$ cat config.mk
export PLATFORM = ihp-sg13g2
export DESIGN_NAME = exec_core
export DESIGN_NICKNAME = d
export VERILOG_FILES = /design/src/rtl/exec_core_pkg.sv /design/src/rtl/exec_core_alu.sv /design/src/rtl/exec_core.sv
export SDC_FILE = /design/constraint.sdc
export NUM_CORES = 1
export LEC_CHECK = 0
export ABC_AREA = 1
export ABC_CLOCK_PERIOD_IN_PS = 3600
export BUFFER_PORTS_ARGS = -buffer_cell sg13g2_buf_2
export CAP_MARGIN = 20
export CORE_MARGIN = 17
export CORE_UTILIZATION = 55
export DETAILED_ROUTE_END_ITERATION = 16
export PLACE_DENSITY = 0.75
export SLEW_MARGIN = 20
export SYNTH_ARGS = -nofsm -noshare
export SYNTH_HDL_FRONTEND = slang
export SYNTH_SLANG_ARGS = --single-unit
$ cat constraint.sdc
create_clock -name clk -period 3.6 [get_ports clk]
set_input_delay 0 -clock clk [delete_from_list [all_inputs] [get_ports clk]]
set_output_delay 0 -clock clk [all_outputs]
set_load 0.01 [all_outputs]
$ cat src/rtl/exec_core_pkg.sv
// ---------------------------------------------------------------------------
// exec_core_pkg
// Shared definitions for the exec_core slice: instruction format codes, ALU
// select codes, cmp result codes, FSM state encoding, instruction field bit
// positions and a decode helper that splits a 16-bit instruction into fields.
// ---------------------------------------------------------------------------
package exec_core_pkg;

  localparam int unsigned DATA_W = 16;
  localparam int unsigned NUM_REGS = 8;
  localparam int unsigned REG_IDX_W = 3;

  // Instruction field bit positions
  localparam int unsigned FMT_LSB  = 0;
  localparam int unsigned FMT_MSB  = 1;
  localparam int unsigned SEL_LSB  = 2;
  localparam int unsigned SEL_MSB  = 4;
  localparam int unsigned IMM_LSB  = 5;
  localparam int unsigned IMM_MSB  = 12;
  localparam int unsigned RY_LSB   = 10;
  localparam int unsigned RY_MSB   = 12;
  localparam int unsigned RX_LSB   = 13;
  localparam int unsigned RX_MSB   = 15;
  localparam int unsigned MEM_RSVD_BIT = 2;  // memory format: 0 = load, 1 = reserved

  typedef enum logic [1:0] {
    FMT_R   = 2'b00,
    FMT_I   = 2'b01,
    FMT_BR  = 2'b10,
    FMT_MEM = 2'b11
  } fmt_e;

  typedef enum logic [2:0] {
    ALU_ADD = 3'd0,
    ALU_SUB = 3'd1,
    ALU_AND = 3'd2,
    ALU_OR  = 3'd3,
    ALU_XOR = 3'd4,
    ALU_SHL = 3'd5,
    ALU_SHR = 3'd6,
    ALU_CMP = 3'd7
  } alu_sel_e;

  localparam logic [DATA_W-1:0] CMP_EQ = 16'd0;
  localparam logic [DATA_W-1:0] CMP_GT = 16'd1;
  localparam logic [DATA_W-1:0] CMP_LT = 16'd2;

  typedef enum logic [1:0] {
    ST_IDLE = 2'd0,
    ST_EXEC = 2'd1,
    ST_MEM  = 2'd2,
    ST_WB   = 2'd3
  } state_e;

  typedef struct packed {
    fmt_e                  fmt;
    logic [REG_IDX_W-1:0]  rx;
    logic [REG_IDX_W-1:0]  ry;
    alu_sel_e              alu_sel;
    logic [DATA_W-1:0]     imm;      // imm8 zero-extended
    logic                  is_load;
    logic                  is_alu;   // R-type or I-type
  } decoded_t;

  function automatic decoded_t decode(input logic [DATA_W-1:0] ir);
    decoded_t d;
    d.fmt     = fmt_e'(ir[FMT_MSB:FMT_LSB]);
    d.rx      = ir[RX_MSB:RX_LSB];
    d.ry      = ir[RY_MSB:RY_LSB];
    d.alu_sel = alu_sel_e'(ir[SEL_MSB:SEL_LSB]);
    d.imm     = {8'h00, ir[IMM_MSB:IMM_LSB]};
    d.is_load = (d.fmt == FMT_MEM) && !ir[MEM_RSVD_BIT];
    d.is_alu  = (d.fmt == FMT_R) || (d.fmt == FMT_I);
    return d;
  endfunction

endpackage

$ cat src/rtl/exec_core_alu.sv
// ---------------------------------------------------------------------------
// alu
// Purely combinational 16-bit ALU. All results wrap mod 2^16.
// Ports:
//   a       - A operand (R[rx])
//   b       - B operand (R[ry] or zero-extended immediate)
//   alu_sel - operation select
//   result  - operation result
// ---------------------------------------------------------------------------
module alu
  import exec_core_pkg::*;
(
  input  logic [DATA_W-1:0] a,
  input  logic [DATA_W-1:0] b,
  input  alu_sel_e          alu_sel,
  output logic [DATA_W-1:0] result
);

  // NOTE: every combinational output gets a default before the case, so no
  // path through the block can leave it unassigned and infer a latch.
  always_comb begin
    result = '0;
    unique case (alu_sel)
      ALU_ADD: result = a + b;
      ALU_SUB: result = a - b;
      ALU_AND: result = a & b;
      ALU_OR:  result = a | b;
      ALU_XOR: result = a ^ b;
      ALU_SHL: result = a << b[3:0];
      ALU_SHR: result = a >> b[3:0];
      ALU_CMP: begin
        if (a == b)     result = CMP_EQ;
        else if (a > b) result = CMP_GT;
        else            result = CMP_LT;
      end
      default: result = '0;
    endcase
  end

endmodule

$ cat src/rtl/exec_core.sv
// ---------------------------------------------------------------------------
// exec_core
// Multi-cycle execution core: IDLE -> EXEC/MEM -> WB -> IDLE.
// Ports:
//   clk             - system clock
//   reset           - asynchronous, active-high reset
//   run_core        - instr holds a valid instruction
//   instr           - instruction (en_memory_inst=0) or load data (=1)
//   done            - one-cycle pulse at retirement (WB)
//   en_memory_inst  - high only in MEM; fetch side returns load data
//   memory_addr     - load address R[ry] in MEM, else 0
//   last_alu_result - most recent R/I-type write-back value
//   dbg_rx_out      - value written to Rx in the current WB cycle, else 0
// ---------------------------------------------------------------------------
module exec_core
  import exec_core_pkg::*;
(
  input  logic              clk,
  input  logic              reset,
  input  logic              run_core,
  input  logic [DATA_W-1:0] instr,
  output logic              done,
  output logic              en_memory_inst,
  output logic [DATA_W-1:0] memory_addr,
  output logic [DATA_W-1:0] last_alu_result,
  output logic [DATA_W-1:0] dbg_rx_out
);

  state_e            state_q, state_d;
  logic [DATA_W-1:0] ir_q, ir_d;
  logic [DATA_W-1:0] c_q, c_d;
  logic [DATA_W-1:0] last_q;
  logic [DATA_W-1:0] rf_q [NUM_REGS];

  decoded_t          dec;
  logic [DATA_W-1:0] op_a;
  logic [DATA_W-1:0] op_b;
  logic [DATA_W-1:0] rf_ry;
  logic [DATA_W-1:0] alu_result;
  logic              wb_write;

  assign dec   = decode(ir_q);
  // Operands are read in EXEC/MEM while the file still holds pre-write values,
  // so rx == ry naturally sees the old value on both sides.
  assign op_a  = rf_q[dec.rx];
  assign rf_ry = rf_q[dec.ry];
  assign op_b  = (dec.fmt == FMT_I) ? dec.imm : rf_ry;

  alu u_alu (
    .a       (op_a),
    .b       (op_b),
    .alu_sel (dec.alu_sel),
    .result  (alu_result)
  );

  // Branches and reserved memory ops retire through WB without writing.
  assign wb_write = (state_q == ST_WB) && (dec.is_alu || dec.is_load);

  // ---------------- next-state / datapath ----------------
  always_comb begin
    state_d = state_q;
    ir_d    = ir_q;
    c_d     = c_q;
    unique case (state_q)
      ST_IDLE: begin
        if (run_core) begin
          ir_d    = instr;
          state_d = decode(instr).is_load ? ST_MEM : ST_EXEC;
        end
      end
      ST_EXEC: begin
        c_d     = alu_result;
        state_d = ST_WB;
      end
      ST_MEM: begin
        c_d     = instr;  // load data returned on the instr bus
        state_d = ST_WB;
      end
      ST_WB: begin
        state_d = ST_IDLE;
      end
      default: state_d = ST_IDLE;
    endcase
  end

  // NOTE: sequential state uses non-blocking assignments so every register
  // samples pre-edge values regardless of statement order.
  always_ff @(posedge clk or posedge reset) begin
    if (reset) begin
      state_q <= ST_IDLE;
      ir_q    <= '0;
      c_q     <= '0;
    end else begin
      state_q <= state_d;
      ir_q    <= ir_d;
      c_q     <= c_d;
    end
  end

  // NOTE: the register file is small and must read as zero after reset, so it
  // is reset like ordinary flops rather than inferred as an unreset RAM.
  always_ff @(posedge clk or posedge reset) begin
    if (reset) begin
      for (int i = 0; i < NUM_REGS; i++) rf_q[i] <= '0;
    end else if (wb_write) begin
      rf_q[dec.rx] <= c_q;
    end
  end

  always_ff @(posedge clk or posedge reset) begin
    if (reset) begin
      last_q <= '0;
    end else if ((state_q == ST_WB) && dec.is_alu) begin
      last_q <= c_q;
    end
  end

  // ---------------- outputs (decoded from state, cleared by reset) ----------
  assign done            = (state_q == ST_WB);
  assign en_memory_inst  = (state_q == ST_MEM);
  assign memory_addr     = en_memory_inst ? rf_ry : '0;
  assign last_alu_result = last_q;
  assign dbg_rx_out      = wb_write ? c_q : '0;

endmodule

$ cat ihp-sg13g2_excerpts/config.mk
# Some lines of ihp-sg13g2/config.mk
# A value set with ?= is a default, which the design's own settings replace.
export DONT_USE_CELLS += \
sg13g2_lgcp_1 \
sg13g2_sighold \
sg13g2_slgcp_1 \
sg13g2_dfrbp_2
export MIN_ROUTING_LAYER    ?= Metal2
export MAX_ROUTING_LAYER    ?= Metal5
$ cat ihp-sg13g2_excerpts/tech.lef
# Some lines of ihp-sg13g2/lef/sg13g2_tech.lef
LAYER Metal2
  TYPE ROUTING ;
  DIRECTION VERTICAL ;
  PITCH 0.48 ;
  WIDTH 0.20 ;
END Metal2
LAYER Metal3
  TYPE ROUTING ;
  DIRECTION HORIZONTAL ;
  PITCH 0.42 ;
  WIDTH 0.20 ;
END Metal3
LAYER Metal4
  TYPE ROUTING ;
  DIRECTION VERTICAL ;
  PITCH 0.48 ;
  WIDTH 0.20 ;
END Metal4
LAYER Metal5
  TYPE ROUTING ;
  DIRECTION HORIZONTAL ;
  PITCH 0.42 ;
  WIDTH 0.20 ;
END Metal5
# Some lines of ihp-sg13g2/lef/sg13g2_stdcell.lef
SITE CoreSite
  CLASS CORE ;
  SIZE 0.48 BY 3.78 ;
END CoreSite
$ cat ihp-sg13g2_excerpts/setRC.tcl
# Some lines of ihp-sg13g2/setRC.tcl
# kohm/um and pF/um, for estimates until the routed wires are extracted.
set_layer_rc -layer Metal2 -resistance 2.53519E-03 -capacitance 1.69121E-04
set_layer_rc -layer Metal3 -resistance 1.54329E-03 -capacitance 1.82832E-04
set_layer_rc -layer Metal4 -resistance 6.31424E-04 -capacitance 1.66454E-04
set_layer_rc -layer Metal5 -resistance 6.84051E-04 -capacitance 8.57431E-05
set_wire_rc -signal -resistance 2.07259E-03 -capacitance 1.73072E-04
set_wire_rc -clock -resistance 2.48603E-03 -capacitance 1.44812E-04
$ cat ihp-sg13g2_excerpts/cells.lib
/* Parts of the Liberty data used for synthesis and timing (excerpt, values as in the source). It
   holds, for a selection of cell families, the type with the most total area after synthesis (run
   1). It also covers part of the worst setup path after synthesis (run 1). Some of that path's arcs
   have their delay table, with only the index points near the path's slews and loads. Where several
   tables fit an arc's edges, the slowest sets its delay; tables that set no delay on this path are
   left out. Everything else is left out. */
/* ihp-sg13g2/lib/sg13g2_stdcell_typ_1p20V_25C.lib */
library (sg13g2_stdcell_typ_1p20V_25C) {
  delay_model : table_lookup;
  capacitive_load_unit (1,pf);
  leakage_power_unit : "1pW";
  time_unit : "1ns";
  voltage_unit : "1V";
  input_threshold_pct_fall : 50;
  input_threshold_pct_rise : 50;
  nom_temperature : 25;
  nom_voltage : 1.2;
  output_threshold_pct_fall : 50;
  output_threshold_pct_rise : 50;
  slew_lower_threshold_pct_fall : 20;
  slew_lower_threshold_pct_rise : 20;
  slew_upper_threshold_pct_fall : 80;
  slew_upper_threshold_pct_rise : 80;
  operating_conditions (sg13g2_stdcell_typ_1p20V_25C) {
    process : 1;
    temperature : 25;
    voltage : 1.2;
  }
  lu_table_template (TIMING_DELAY_7x7ds1) {
    variable_1 : input_net_transition;
    variable_2 : total_output_net_capacitance;
  }
  cell (sg13g2_a21oi_1) {
    area : 9.072;
    pin (Y) {
      direction : "output";
      function : "!((A1*A2)+B1)";
      timing () {
        related_pin : "A1";
        timing_sense : negative_unate;
        timing_type : combinational;
        cell_fall (TIMING_DELAY_7x7ds1) {
          index_1 ("0.0186, 0.0966");
          index_2 ("0.001, 0.0234");
          values ( \
            "0.0394872, 0.134277", \
            "0.0686326, 0.176287" \
          );
        }
      }
    }
    pin (A1) {
      direction : "input";
      capacitance : 0.00301392;
      rise_capacitance : 0.00298592;
      fall_capacitance : 0.00304192;
    }
    pin (A2) {
      direction : "input";
      capacitance : 0.00304949;
      rise_capacitance : 0.00309582;
      fall_capacitance : 0.00300316;
    }
    pin (B1) {
      direction : "input";
      capacitance : 0.00287829;
      rise_capacitance : 0.0029488;
      fall_capacitance : 0.00280779;
    }
  }
  cell (sg13g2_buf_4) {
    area : 14.5152;
    pin (X) {
      direction : "output";
      function : "A";
      timing () {
        related_pin : "A";
        timing_sense : positive_unate;
        timing_type : combinational;
        cell_rise (TIMING_DELAY_7x7ds1) {
          index_1 ("0.0186, 0.0966");
          index_2 ("0.001, 0.0936");
          values ( \
            "0.0708627, 0.146472", \
            "0.112562, 0.189354" \
          );
        }
      }
    }
    pin (A) {
      direction : "input";
      capacitance : 0.00370215;
      rise_capacitance : 0.0038592;
      fall_capacitance : 0.00354511;
    }
  }
  cell (sg13g2_dfrbpq_1) {
    area : 48.9888;
    cell_leakage_power : 510.516;
    pin (Q) {
      direction : "output";
      function : "IQ";
      timing () {
        related_pin : "CLK";
        timing_sense : non_unate;
        timing_type : rising_edge;
        cell_fall (TIMING_DELAY_7x7ds1) {
          index_1 ("0.0186, 0.0966");
          index_2 ("0.001, 0.0234");
          values ( \
            "0.154285, 0.209118", \
            "0.191894, 0.246853" \
          );
        }
      }
    }
    pin (CLK) {
      direction : "input";
      capacitance : 0.00276968;
      rise_capacitance : 0.00296935;
      fall_capacitance : 0.00253673;
    }
    pin (D) {
      direction : "input";
      capacitance : 0.00141962;
      rise_capacitance : 0.00140953;
      fall_capacitance : 0.00142972;
    }
    pin (RESET_B) {
      direction : "input";
      capacitance : 0.00508666;
      rise_capacitance : 0.00509659;
      fall_capacitance : 0.00507838;
    }
    ff (IQ,IQN) {
      clear : "RESET_B'";
      clocked_on : "CLK";
      next_state : "D";
    }
  }
  cell (sg13g2_nand2_1) {
    area : 7.2576;
    cell_leakage_power : 81.2456;
    pin (Y) {
      direction : "output";
      function : "!(A*B)";
    }
    pin (A) {
      direction : "input";
      capacitance : 0.00288593;
      rise_capacitance : 0.00292764;
      fall_capacitance : 0.00284422;
    }
    pin (B) {
      direction : "input";
      capacitance : 0.00297812;
      rise_capacitance : 0.00309603;
      fall_capacitance : 0.0028602;
    }
  }
  cell (sg13g2_nand4_1) {
    area : 10.8864;
    pin (Y) {
      direction : "output";
      function : "!(A*B*C*D)";
      timing () {
        related_pin : "A";
        timing_sense : negative_unate;
        timing_type : combinational;
        cell_fall (TIMING_DELAY_7x7ds1) {
          index_1 ("0.0186, 0.0966");
          index_2 ("0.001, 0.0234");
          values ( \
            "0.0571422, 0.23621", \
            "0.0832838, 0.269501" \
          );
        }
      }
    }
    pin (A) {
      direction : "input";
      capacitance : 0.00287103;
      rise_capacitance : 0.00290247;
      fall_capacitance : 0.00283958;
    }
    pin (B) {
      direction : "input";
      capacitance : 0.00301034;
      rise_capacitance : 0.00310698;
      fall_capacitance : 0.00291369;
    }
    pin (C) {
      direction : "input";
      capacitance : 0.00302907;
      rise_capacitance : 0.00313842;
      fall_capacitance : 0.00291972;
    }
    pin (D) {
      direction : "input";
      capacitance : 0.00299934;
      rise_capacitance : 0.00312127;
      fall_capacitance : 0.00287742;
    }
  }
  cell (sg13g2_nor2b_1) {
    area : 9.072;
    pin (Y) {
      direction : "output";
      function : "!(A+!B_N)";
      timing () {
        related_pin : "B_N";
        timing_sense : positive_unate;
        timing_type : combinational;
        cell_rise (TIMING_DELAY_7x7ds1) {
          index_1 ("0.0186, 0.0966");
          index_2 ("0.001, 0.0234");
          values ( \
            "0.0718906, 0.203199", \
            "0.105429, 0.236985" \
          );
        }
      }
    }
    pin (A) {
      direction : "input";
      capacitance : 0.00292348;
      rise_capacitance : 0.00299738;
      fall_capacitance : 0.00284958;
    }
    pin (B_N) {
      direction : "input";
      capacitance : 0.00226593;
      rise_capacitance : 0.00229613;
      fall_capacitance : 0.00223574;
    }
  }
  cell (sg13g2_o21ai_1) {
    area : 9.072;
    cell_leakage_power : 126.64;
    pin (Y) {
      direction : "output";
      function : "!((A1+A2)*B1)";
      timing () {
        related_pin : "B1";
        timing_sense : negative_unate;
        timing_type : combinational;
        when : "(!A1 * A2)";
        cell_rise (TIMING_DELAY_7x7ds1) {
          index_1 ("0.0186, 0.0966");
          index_2 ("0.001, 0.0234, 0.039");
          values ( \
            "0.0262113, 0.103863, 0.156151", \
            "0.049992, 0.147256, 0.200681" \
          );
        }
      }
    }
    pin (A1) {
      direction : "input";
      capacitance : 0.00337155;
      rise_capacitance : 0.00346418;
      fall_capacitance : 0.00327892;
    }
    pin (A2) {
      direction : "input";
      capacitance : 0.0033406;
      rise_capacitance : 0.00352754;
      fall_capacitance : 0.00315366;
    }
    pin (B1) {
      direction : "input";
      capacitance : 0.00320963;
      rise_capacitance : 0.00329962;
      fall_capacitance : 0.00311964;
    }
  }
}
-- Yosys cells after proc, flatten, opt, wreduce, memory -nomap -nowiden
Cells that the tools add are included.
- add/subtract/negate cells: 2
- multipliers: 0
- div/mod/pow operators: 0
- $lt $le $gt $ge: 4
- equal/unequal tests: 15
- shift operators: 2
- multiplexer cells: 19
- bitwise logic cells: 5
- reductions and logical operators: 15
- operators by type and width (kind ; count):
    16-bit two-way mux ; 9
    128-bit bitwise mux ; 1
    16-bit one-hot mux with 8 select lines ; 1
    16-bit binary-select mux with 3-bit select ; 2
    16-bit demux with 3-bit select ; 1
    16-bit one-hot mux with 2 select lines ; 1
    16-bit adder ; 1
    16-bit bitwise AND ; 1
    16-bit == test ; 1
    16-bit > comparator ; 1
    16-bit bitwise OR ; 1
    16-bit by 4-bit left shift with 16-bit output ; 1
    16-bit by 4-bit >> shifter with 16-bit output ; 1
    16-bit subtractor ; 1
    16-bit bitwise XOR ; 1
    3-bit == test (second input constant) ; 4
    2-bit == test (second input constant) ; 4
    4-bit greater-or-equal comparator (second input constant) ; 2
    3-bit NOT with 4-bit output ; 2
    3-bit by 2-bit == test with 1-bit output (second input constant) ; 2
    2-bit two-way mux ; 3
    2-bit one-hot mux with 3 select lines ; 1
    1-bit logical AND ; 5
    2-bit by 1-bit == test with 1-bit output (second input constant) ; 2
    10 further kinds ; 13
- bits in registers: 178
- bits in latches: 0
- RAM bits: 0
- ROM bits: 0
- bits of input ports: 19
- logic and storage cells: 74
- memories: 0

-- Longest topological paths before layout
Gate-level depths: netlist (run 1).
- word-level depth: 10
- depth in mapped cells: 35

-- Modules after synthesis
Synthesis (run 1) repeated with hierarchy kept, for this count alone.
- cell total of the unflattened synthesis: 1822
- area total of the unflattened synthesis: 22574.8 um^2
- modules (own cells, without submodules) (module ; times used ; cells each ; area each (um^2) ; seq. area each (um^2)):
    exec_core ; 1 ; 1193 ; 17266.4 ; 8720.0
    alu ; 1 ; 629 ; 5308.4 ; 0.0

-- Least setup slack after synthesis (run 1)
OpenSTA, ideal clock, no wires.
- path kind: register to register
- from: register ir_q[12]
- to: register c_q[0]
- data arrival time: 2106 ps
- data required time: 3476 ps
- slack: 1370 ps
- cell stages (with the launch flop): 28
- clock period less this slack: 2230 ps
- cells stage by stage: dfrbpq_1 > buf_8 > inv_4 > buf_8 > buf_8 > buf_8 > buf_4 > buf_8 > buf_8 > buf_8 > a21oi_1 > o21ai_1 > a21oi_1 > a21oi_1 > nor2_1 > inv_1 > nand2b_1 > nand2_1 > inv_2 > nor2_1 > nor2b_1 > and2_1 > nand3_1 > nor3_1 > nand3b_1 > nand4_1 > nand3_1 > o21ai_1
- cells in the longest elaborated chain, start to end: 10
- elaborated cells between the ends (all ways): 18
- RTL lines (element ; RTL line ; text):
    from (decl) ; exec_core.sv:30 ; logic [DATA_W-1:0] ir_q, ir_d;
    from (signal assigned) ; exec_core.sv:95 ; ir_q <= ir_d;
    3-bit NOT with 4-bit output (implied by the code) ; exec_core.sv:46 ; assign rf_ry = rf_q[dec.ry];
    16-bit binary-select mux with 3-bit select ; exec_core.sv:46 ;
    16-bit two-way mux (implied by the code) (2 in a row) ; exec_core.sv:46 ;
    16-bit two-way mux (*) ; exec_core.sv:47 ; assign op_b = (dec.fmt == FMT_I) ? dec.imm : rf_ry;
    16-bit > comparator ; exec_core_alu.sv:33 ; else if (a > b) result = CMP_GT;
    2-bit two-way mux ; exec_core_alu.sv:33 ;
    16-bit two-way mux ; exec_core_alu.sv:32 ; if (a == b) result = CMP_EQ;
    16-bit one-hot mux with 8 select lines (*) ; exec_core_alu.sv:23 ; unique case (alu_sel)
    16-bit one-hot mux with 2 select lines (*) ; exec_core.sv:64 ; unique case (state_q)
    to (signal assigned) ; exec_core.sv:92 ; c_q <= '0;
    to (signal assigned) ; exec_core.sv:96 ; c_q <= c_d;
    to (decl) ; exec_core.sv:31 ; logic [DATA_W-1:0] c_q, c_d;
Mark *: on every way between the ends. The rest lies on a longest branch, timed or not. The select of a mux whose other input is x is not followed.
A chain may end at the register's enable or synchronous reset.

-- Worst setup path in the final report (run 1)
- from: register ir_q[13]
- to: register c_q[15]
- cells in the longest elaborated chain, start to end: 7
- elaborated cells between the ends (all ways): 13
- RTL lines (element ; RTL line ; text):
    3-bit NOT with 4-bit output (implied by the code) (*) ; exec_core.sv:45 ; assign op_a = rf_q[dec.rx];
    16-bit binary-select mux with 3-bit select (*) ; exec_core.sv:45 ;
    16-bit two-way mux (implied by the code) (*) (2 in a row) ; exec_core.sv:45 ;
    16-bit subtractor, or another cell as far along ; exec_core_alu.sv:25 ; ALU_SUB: result = a - b;
    16-bit one-hot mux with 8 select lines (*) ; exec_core_alu.sv:23 ;
    16-bit one-hot mux with 2 select lines (*) ; exec_core.sv:64 ;
Marked as above.

-- Use of the excerpt's cells after synthesis (run 1)
- cells by type (cell ; count ; area (um^2)):
    dfrbpq_1 ; 178 ; 8720.0
    nand2_1 ; 374 ; 2714.3
    o21ai_1 ; 285 ; 2585.5
    a21oi_1 ; 121 ; 1097.7
    nand4_1 ; 21 ; 228.6
    buf_4 ; 10 ; 145.2
    nor2b_1 ; 10 ; 90.7
    types not in the excerpt (24) ; 743 ; 6368.2
    total ; 1742 ; 21950.3

-- Cell delays on the worst setup path before layout (run 1)
OpenSTA, ideal clock, no wires.
- path kind: register to register
- launch clock arrival: 0.0000 ns
- arcs (cell ; arc ; edges ; input transition (ns) ; load (pF) ; cell delay (ns) ; output arrival (ns)):
    dfrbpq_1 ; CLK -> Q ; rise -> fall ; 0.0000 ; 0.0084 ; 0.1635 ; 0.1635
    buf_8 ; A -> X ; fall -> fall ; 0.0358 ; 0.0324 ; 0.0823 ; 0.2458
    inv_4 ; A -> Y ; fall -> rise ; 0.0282 ; 0.0240 ; 0.0361 ; 0.2820
    buf_8 ; A -> X ; rise -> rise ; 0.0335 ; 0.0370 ; 0.0772 ; 0.3592
    buf_8 ; A -> X ; rise -> rise ; 0.0324 ; 0.0369 ; 0.0766 ; 0.4358
    buf_8 ; A -> X ; rise -> rise ; 0.0323 ; 0.0333 ; 0.0752 ; 0.5110
    buf_4 ; A -> X ; rise -> rise ; 0.0305 ; 0.0374 ; 0.1070 ; 0.6180
    buf_8 ; A -> X ; rise -> rise ; 0.0540 ; 0.0376 ; 0.0875 ; 0.7055
    buf_8 ; A -> X ; rise -> rise ; 0.0336 ; 0.0389 ; 0.0780 ; 0.7835
    buf_8 ; A -> X ; rise -> rise ; 0.0333 ; 0.0327 ; 0.0754 ; 0.8589
    a21oi_1 ; A1 -> Y ; rise -> fall ; 0.0303 ; 0.0031 ; 0.0530 ; 0.9119
    o21ai_1 ; B1 -> Y ; fall -> rise ; 0.0410 ; 0.0030 ; 0.0404 ; 0.9524
    (+4 left out) ; n/a ; n/a ; n/a ; n/a ; n/a ; n/a
    nand2b_1 ; B -> Y ; rise -> fall ; 0.0392 ; 0.0116 ; 0.0903 ; 1.2935
    nand2_1 ; A -> Y ; fall -> rise ; 0.0810 ; 0.0058 ; 0.0569 ; 1.3504
    inv_2 ; A -> Y ; rise -> fall ; 0.0488 ; 0.0176 ; 0.0475 ; 1.3979
    nor2_1 ; A -> Y ; fall -> rise ; 0.0375 ; 0.0082 ; 0.0906 ; 1.4885
    nor2b_1 ; B_N -> Y ; rise -> rise ; 0.0880 ; 0.0048 ; 0.1243 ; 1.6128
    and2_1 ; A -> X ; rise -> rise ; 0.0646 ; 0.0060 ; 0.1008 ; 1.7136
    nand3_1 ; A -> Y ; rise -> fall ; 0.0395 ; 0.0028 ; 0.0621 ; 1.7757
    nor3_1 ; C -> Y ; fall -> rise ; 0.0540 ; 0.0022 ; 0.0776 ; 1.8534
    nand3b_1 ; A_N -> Y ; rise -> rise ; 0.0738 ; 0.0029 ; 0.0841 ; 1.9374
    nand4_1 ; A -> Y ; rise -> fall ; 0.0372 ; 0.0028 ; 0.0783 ; 2.0157
    nand3_1 ; A -> Y ; fall -> rise ; 0.0751 ; 0.0033 ; 0.0508 ; 2.0665
    o21ai_1 ; B1 -> Y ; rise -> fall ; 0.0464 ; 0.0014 ; 0.0399 ; 2.1064
- data arrival time: 2.1064 ns
- data required time: 3.4762 ns
- slack: 1.3699 ns

==> results of run 1 <==
==> metal layers <==
layer / share of wire / vias to the layer above / wire [um]
Metal1: - / 6313 / -
Metal2: 0.45 / 6191 / 25180
Metal3: 0.46 / 697 / 25700
Metal4: 0.088 / 27 / 4958
Metal5: 0.0042 / - / 236
==> kinds of logic (layout without fill, tap and decap cells) <==
logic type | Yosys count | in the layout
multiplexers | 6 | 6
AO/OA/AOI/OAI | 484 | 484
flip-flops | 178 | 178
XOR/XNOR | 5 | 5
buffers and inverters | 286 | 488
AND/OR/NAND/NOR | 783 | 783
==> final cells by class <==
type	count	area, um^2	share of cell area
Timing Repair Buffer	262	2208	0.08985
Clock inverter	14	76.20	0.003101
Clock buffer	49	1504	0.06120
Sequential cell	178	8720	0.3548
Multi-Input combinational cell	1278	11150	0.4537
Inverter	163	916.3	0.03728
==> state kept, by name, indices dropped and copies added, names as in the netlist <==
| name | count |
|---|---|
| rf_q | 128 |
| c_q | 16 |
| ir_q | 16 |
| last_alu_result | 16 |
| state_q | 2 |
==> worst min-delay path, cell delays in order <==
cell           delay, ps
dlygate4sd3_1        350
buf_2                 90
nor2_1                40
a21oi_1               40
==> final timing paths <==
kind | from | to | slack, ps | cells past startpoint
worst max register to register | ir_q[13] | c_q[15] | 410 | 31
worst min register to register | last_alu_result[11] | last_alu_result[11] | 290 | 2
worst min-delay path | instr[14] | ir_q[14] | 210 | 4
min in group asynchronous | reset | last_alu_result[1] | 350 | 3
worst max-delay path | ir_q[13] | c_q[15] | 410 | 31
max in group asynchronous | reset | ir_q[1] | 2150 | 7
==> metrics by stage <==
stage / hold slack, ps / util
after global routing: 202.6 / 0.6277
after global placement: 189.5 / 0.5790
final: 209.5 / 0.6277
after CTS: 178.8 / 0.6277
after detailed placement: 192.9 / 0.5790
after floorplan: 111.5 / -
==> timing repair <==
item | in CTS | in global routing
hold buffers | 20 | 0
hold endpoints to repair | 31 | 0
setup endpoints to repair | 0 | 0
==> placed cells by master (no fill, tap or decap), drive strengths merged <==
cell type / netlist / routed
nand2: 416 / 416
or2: 1 / 1
buf: 123 / 291
mux2: 6 / 6
nand2b: 53 / 53
a22oi: 57 / 57
and3: 1 / 1
nand3: 106 / 106
nor3: 19 / 19
nor2b: 10 / 10
nand3b: 6 / 6
a221oi: 11 / 11
a21o: 9 / 9
inv: 163 / 177
and2: 15 / 15
nor2: 126 / 126
a21oi: 122 / 122
dlygate4sd3: 0 / 20
and4: 1 / 1
xnor2: 5 / 5
dfrbpq: 178 / 178
nand4: 21 / 21
o21ai: 285 / 285
nor4: 8 / 8
==> results.sh, run 1 <==
export IMPL_status="finished, violations left"
export IMPL_violations="max-fanout violations"
export IMPL_synthCells=1742
export IMPL_yosysMostFrequentCell="nand2_1"
export IMPL_busiest_layer="Metal2"
export IMPL_cp_end_kind="register"
export IMPL_synthFlopType="dfrbpq_1"
export IMPL_dieHeight_um=233.8
export IMPL_ios=69
export IMPL_cts_resized=0
export IMPL_start_util=0.5607
export IMPL_drv_fanout=1
export IMPL_grt_max_degree=17
export IMPL_drt_iter0_markers=965
export IMPL_slew_headroom=0.7317
export IMPL_synth_avg_cell_area_um2=12.60
export IMPL_synth_comb_area_leader="simple AND/OR/NAND/NOR gates"
export IMPL_critPathTopFamily="simple AND/OR/NAND/NOR gates"
export IMPL_wire_per_inst_um=28.84
export IMPL_finalWorstSetupSlack_ps=406.2
export IMPL_yosysSeqAreaShare=0.3973
export IMPL_drv_slew=0
export IMPL_ctsRootBufferMaster="buf_8"
export IMPL_cts_sinks=178
export IMPL_hold_violations=0
export IMPL_min_path_type="in2reg"
export IMPL_critical_path_class="reg2reg"
export IMPL_worst_path_max_delay_cell="nand4_1"
export IMPL_metal3_usage=0.2221
export IMPL_tns_ps=0
export IMPL_yosysWarningCount=1
export IMPL_cts_made_buffers=49
export IMPL_path_common_cell="nand2_1"
export IMPL_io_buffers=68
export IMPL_cts_tree="built"
export IMPL_netlist_top_cells_area="dfrbpq_1, nand2_1, o21ai_1, a21oi_1, nand3_1"
export IMPL_grt_util_metal4=0.01083
export IMPL_route_vias_total=13230
export IMPL_critPathArrivalTime_ps=3440
export IMPL_path_buf_inv=5
export IMPL_period_minus_slack_ps=3194
export IMPL_fin_area_um2=24580
export IMPL_drive_gt1_frac=0.09105
export IMPL_taps=0
export IMPL_rows=52
export IMPL_drt_total_wl_um=56070
export IMPL_coreArea_um2=39150
export IMPL_ant_nets=0
export IMPL_clockBufferDepth=3
export IMPL_netlist_top_cells_count="nand2_1, o21ai_1, dfrbpq_1"
export IMPL_grt_overflow_total=0
export IMPL_dp_slack_ps=545.5
export IMPL_synth_compound_area_frac=0.2091
export IMPL_synth_xor_area_frac=0.003306
export IMPL_tightest_slew_ps=672.7
export IMPL_nets=1951
export IMPL_grt_use_metal2=0.3104
export IMPL_path_max_fanout=7
export IMPL_synth_cell_types=31
export IMPL_synth_nets=1761
export IMPL_area_delta_synth_final_pct=11.95
export IMPL_fp_dieW_um=233.8
export IMPL_synth_seq_cells=178
export IMPL_dp_hpwl_um=43960
export IMPL_clkSlewWorstSetupHoldPaths_ps=30
export IMPL_viasPerCell=6.805
export IMPL_dp_cells=1861
export IMPL_yosys_area_share_simple=0.2905
export IMPL_clkLatencyLatePin_ps=370
export IMPL_synth_mux_area_frac=0.004960
export IMPL_yosys_area_top_type_share=0.3973
export IMPL_antenna_found_initial=0
export IMPL_cap_violations=0
export IMPL_rsz0062_at_grt="no"
export IMPL_crit_path_max_incr_delay_ps=420
export IMPL_instances_no_fill=1944
export IMPL_setup_viol=0
export IMPL_grt_total_usage=0.1335
export IMPL_antennaDiodeCount=0
export IMPL_fillCellCount=2129
export IMPL_htreeDepth=5
export IMPL_fin_crit_sh=0.8872
export IMPL_cp_required_ps=3850
export IMPL_max_freq_mhz=313.1
export IMPL_die_area_um2=54660
export IMPL_grt_pass1_wl_um=85580
export IMPL_post_dp_cell_area_um2=22670
export IMPL_gp_congestion=0.5522
export IMPL_drc_errors=0
export IMPL_detail_route_first_pass_iterations=5
export IMPL_grt_pass1_vias=12630
export IMPL_synth_area_leader_cell="dfrbpq_1"
export IMPL_cts_setup_buffers=0
export IMPL_netlist_area_um2=21950
export IMPL_clock_skew_ps=14.08
export IMPL_worst_setup_path_start_kind="register"
Power of run 1 is left out: the tool's default activity adds up to more than one toggle a clock period on the data nets, which glitch-free logic cannot reach.
==> inputs of run 2 (changes only) <==
Settings changed: CORE_MARGIN 17 to 24, RECOVER_POWER set to 25.
==> run 2 against run 1 <==
Effect of this change: via count is 0.95% higher; cell count increased by 0.15%; global-route usage decreased by 1.0 points; core utilization down 0.18 points; count of clock-buffer cells in the layout unchanged; largest cell class unchanged; non-clock buffer count is 3 higher; clock skew decreased by 4.8 ps; highest routed layer unchanged; die area rose by 12%; flip-flop and latch count is the same; maximum frequency grew 2.6%; sequential share of layout area is essentially flat; final area barely moved; the run still ends with max-fanout violations unresolved.
==> results.sh, run 2 (synthesis results as in run 1) <==
export IMPL_status="finished, violations left"
export IMPL_violations="max-fanout violations"
export IMPL_crit_path_max_incr_delay_ps=410
export IMPL_slew_headroom=0.7634
export IMPL_instances_no_fill=1947
export IMPL_route_vias_total=13350
export IMPL_grt_pass1_wl_um=88700
export IMPL_ctsRootBufferMaster="buf_8"
export IMPL_start_util=0.5593
export IMPL_cts_tree="built"
export IMPL_critical_path_class="reg2reg"
export IMPL_dp_hpwl_um=45470
export IMPL_fp_dieW_um=247.8
export IMPL_drc_errors=0
export IMPL_drive_gt1_frac=0.08166
export IMPL_clockBufferDepth=3
export IMPL_largest_register_ffs=128
export IMPL_grt_overflow_total=0
export IMPL_critPathTopFamily="simple AND/OR/NAND/NOR gates"
export IMPL_die_area_um2=61400
export IMPL_layout_commonest_cell="nand2_1"
export IMPL_path_cells="buf_1, inv_4, nand2_2, inv_2, buf_1, buf_1, a22oi_1, nand4_1, nand2_1, nand2_1, inv_1, nor2_1, a21oi_1, nor2b_1, nor4_1, nand2_1, nand3b_1, nand4_1, nand3_1, o21ai_1"
export IMPL_rsz0062_at_grt="no"
export IMPL_cts_made_buffers=49
export IMPL_antennaDiodeCount=0
export IMPL_detail_route_first_pass_iterations=5
export IMPL_cp_end_kind="register"
export IMPL_ant_nets=0
export IMPL_grt_max_degree=17
export IMPL_nets=1954
export IMPL_max_freq_mhz=321.2
export IMPL_cts_setup_buffers=0
export IMPL_path_buf_inv=6
export IMPL_clkLatencyLatePin_ps=380
export IMPL_grt_total_usage=0.1233
export IMPL_metal2Wirelength_um=26060
export IMPL_critPathArrivalTime_ps=3360
export IMPL_routed_wl_metal4_um=5092
export IMPL_setup_viol=0
export IMPL_drv_fanout=1
export IMPL_area_delta_synth_final_pct=11.90
export IMPL_coreArea_um2=39250
export IMPL_cts_resized=0
export IMPL_dr_max_layer_used="Metal5"
export IMPL_rrSetupSlack_ps=490
export IMPL_min_path_type="in2reg"
export IMPL_dp_cells=1864
export IMPL_drv_slew=0
export IMPL_multiInputGateArea_um2=11150
export IMPL_tns_ps=0
export IMPL_dr_wl_metal3_um=26640
export IMPL_cts_sinks=178
export IMPL_gp_congestion=0.5857
export IMPL_drt_total_wl_um=57960
export IMPL_wire_per_inst_um=29.77
export IMPL_dieHeight_um=247.8
export IMPL_viasPerCell=6.859
export IMPL_top_register="rf_q"
export IMPL_io_buffers=68
export IMPL_worst_path_max_delay_cell="nand4_1"
export IMPL_worst_setup_path_start_kind="register"
export IMPL_taps=0
export IMPL_cap_violations=0
export IMPL_seq_area_um2=8720
export IMPL_hold_violations=0
export IMPL_drt_iter0_markers=1177
export IMPL_fillCellCount=2161
export IMPL_fin_crit_sh=0.8649
export IMPL_clock_skew_ps=9.261
export IMPL_period_minus_slack_ps=3113
export IMPL_utilization=0.6259
export IMPL_cp_required_ps=3850
export IMPL_tightest_slew_ps=593.2
export IMPL_layout_common_cells="nand2_1, o21ai_1, buf_1"
export IMPL_htreeDepth=5
export IMPL_clkSlewWorstSetupHoldPaths_ps=30
export IMPL_rows=52
export IMPL_antenna_found_initial=0
export IMPL_grt_pass1_vias=12820
export IMPL_ios=69
export IMPL_path_max_fanout=8
export IMPL_ctsHoldBuffers=20
run 2: final timing paths:
check / to / cells after the start / start
worst min register to register: last_alu_result[15] / 2 / last_alu_result[15]
worst min-delay path: ir_q[3] / 4 / instr[3]
max in group asynchronous: rf_q[119] / 7 / reset
min in group asynchronous: last_alu_result[3] / 3 / reset
worst max register to register: c_q[0] / 20 / ir_q[13]
worst max-delay path: c_q[0] / 20 / ir_q[13]
run 2: worst reg2reg max path: stages, from the launching register on:
cell and delay (ps):
dfrbpq_1 190, buf_1 210, inv_4 80, nand2_2 60, inv_2 60, buf_1 210
buf_1 190, a22oi_1 110, nand4_1 410, nand2_1 190, nand2_1 160, inv_1 110
nor2_1 50, a21oi_1 150, nor2b_1 80, nor4_1 290, nand2_1 110, nand3b_1 60
nand4_1 140, nand3_1 70, o21ai_1 60
run 2: final cells by class:
cell class / count / area share
repair buffers: 265 / 0.08945
inverters: 163 / 0.03730
flip-flops and latches: 178 / 0.3550
multi-input cells: 1278 / 0.4539
clock inverters: 14 / 0.003102
clock buffers: 49 / 0.06123
run 2: routing by layer:
| metal | GRT usage | vias up |
|---|---|---|
| Metal1 | - | 6321 |
| Metal5 | 0 | - |
| Metal3 | 0.2051 | 759 |
| Metal4 | 0.008504 | 22 |
| Metal2 | 0.2884 | 6252 |
run 2: per-stage QoR:
step | cell area [um^2] | setup slack, ps | hold WS, ps
2_1_floorplan | 21950 | 368.7 | 111.5
3_3_place_gp | 22690 | 687.7 | 188.3
3_5_place_dp | 22690 | 626.4 | 195.4
4_1_cts | 24600 | 609.1 | 169.8
5_1_grt | 24570 | 299.9 | 192.8
6_report | 24570 | 486.5 | 206.0
Power of run 2 is left out for the same reason.
==> inputs of run 3 (changes only) <==
Settings changed: MAX_ROUTING_LAYER set to Metal4.
==> run 3 against run 2 <==
Effect of this change: worst hold slack better by 3.8 ps; routed wire length shrank 0.18%; critical path depth rose by 9; cell count unchanged; global-route usage up 4.7 points; register-to-register slack improved by 20 ps; maximum frequency is 0.56% higher; die area did not move; count of clock-buffer cells in the layout stayed put; the run still ends with max-fanout violations unresolved.
==> results.sh, run 3 (synthesis results as in run 1) <==
export IMPL_clkLatencyLatePin_ps=380
export IMPL_drt_iter0_markers=1161
export IMPL_detail_route_first_pass_iterations=5
export IMPL_ctsRootBufferMaster="buf_8"
export IMPL_hold_violations=0
export IMPL_rows=52
export IMPL_clockBufferDepth=3
export IMPL_route_vias_total=13330
export IMPL_grt_pass1_wl_um=88830
export IMPL_clkSlewWorstSetupHoldPaths_ps=30
export IMPL_dp_slack_ps=626.4
export IMPL_worst_setup_path_start_kind="register"
export IMPL_path_max_fanout=8
export IMPL_drv_slew=0
export IMPL_finalWorstSetupSlack_ps=504.0
export IMPL_max_freq_mhz=323.0
export IMPL_grt_pass1_vias=12910
export IMPL_taps=0
export IMPL_multiInputGateArea_um2=11150
export IMPL_antenna_found_initial=0
export IMPL_worst_path_max_delay_cell="nand4_1"
export IMPL_viasPerCell=6.847
export IMPL_rsz0062_at_grt="no"
export IMPL_cp_required_ps=3860
export IMPL_cts_tree="built"
export IMPL_tightest_slew_ps=601.0
export IMPL_holdPathStages=4
export IMPL_worstRegToRegCells=29
export IMPL_ios=69
export IMPL_drc_errors=0
export IMPL_setup_viol=0
export IMPL_fp_dieW_um=247.8
export IMPL_crit_path_max_incr_delay_ps=270
export IMPL_drv_fanout=1
export IMPL_ant_nets=0
export IMPL_die_area_um2=61400
export IMPL_dp_hpwl_um=45470
export IMPL_area_delta_synth_final_pct=11.90
export IMPL_clock_skew_ps=7.267
export IMPL_cts_made_buffers=49
export IMPL_period_minus_slack_ps=3096
export IMPL_slew_headroom=0.7603
export IMPL_gp_congestion=0.7332
export IMPL_hold_path_end="ir_q[3]"
export IMPL_htreeDepth=5
export IMPL_critPathArrivalTime_ps=3350
export IMPL_path_common_cell="nand2_2"
export IMPL_io_buffers=68
export IMPL_nets=1954
export IMPL_rr_startpoint="ir_q[13]"
export IMPL_coreArea_um2=39250
export IMPL_critical_path_class="reg2reg"
export IMPL_tns_ps=0
export IMPL_wire_per_inst_um=29.71
export IMPL_cp_end_kind="register"
export IMPL_violations="max-fanout violations"
export IMPL_status="finished, violations left"
export IMPL_layout_commonest_cell="nand2_1"
export IMPL_grt_total_usage=0.1705
export IMPL_fin_crit_sh=0.8600
export IMPL_drt_total_wl_um=57850
export IMPL_cap_violations=0
export IMPL_dieHeight_um=247.8
export IMPL_antennaDiodeCount=0
export IMPL_largest_register_ffs=128
export IMPL_grt_max_degree=17
export IMPL_top_register="rf_q"
export IMPL_rrSetupSlack_ps=500
export IMPL_fillCellCount=2161
export IMPL_cts_sinks=178
export IMPL_start_util=0.5593
export IMPL_hold_start="instr[3]"
export IMPL_r2r_end="c_q[14]"
export IMPL_layout_common_cells="nand2_1, o21ai_1, buf_1"
export IMPL_grt_overflow_total=0
export IMPL_utilization=0.6259
export IMPL_seq_area_um2=8720
export IMPL_drive_gt1_frac=0.08166
export IMPL_min_path_type="in2reg"
==> run 3: area by class of cell <==
cell class              instances  area share
flip-flops and latches        178      0.3550
clock inverters                14    0.003102
clock buffers                  49     0.06123
repair buffers                265     0.08945
inverters                     163     0.03730
multi-input cells            1278      0.4539
==> run 3: worst max-delay path, delay by kind of cell (launching register included) <==
family | cells | cell delay [ps]
and+or+nand+nor | 25 | 2140
buffers and inverters | 3 | 560
DFF | 1 | 190
AOI/OAI and AO/OA | 1 | 110
==> run 3: timing repair <==
action	in CTS	in global routing
endpoints found under the hold margin	32	0
hold buffers	20	0
setup buffers	0	0
resized for setup	0	0
==> run 3: routing by layer <==
| layer | GRT usage | routed length, um |
|---|---|---|
| Metal4 | 0.009488 | 5002 |
| Metal5 | - | 0 |
| Metal2 | 0.2871 | 26100 |
| Metal3 | 0.2055 | 26760 |
==> run 3: worst max path at each step <==
| stage | slack [ps] | cells past startpoint | from | to |
|---|---|---|---|---|
| 6_report | 500 | 29 | ir_q[13] | c_q[14] |
| 5_1_grt | 300 | 22 | ir_q[12] | c_q[0] |
| 4_1_cts | 610 | 29 | ir_q[13] | c_q[14] |
| 3_5_place_dp | 630 | 29 | ir_q[13] | c_q[14] |
| 3_3_place_gp | 690 | 27 | ir_q[13] | c_q[15] |
| 2_1_floorplan | 370 | 1 | reset | c_q[0] |
==> run 3: stage by stage <==
stage	std cells	area, um^2	hold WS [ps]
after global placement	1864	22690	188.3
after global routing	1947	24570	194.6
after detailed placement	1864	22690	195.4
after CTS	1947	24600	169.8
final	1947	24570	209.8
after floorplan	1742	21950	111.5
Power of run 3 is left out for the same reason.
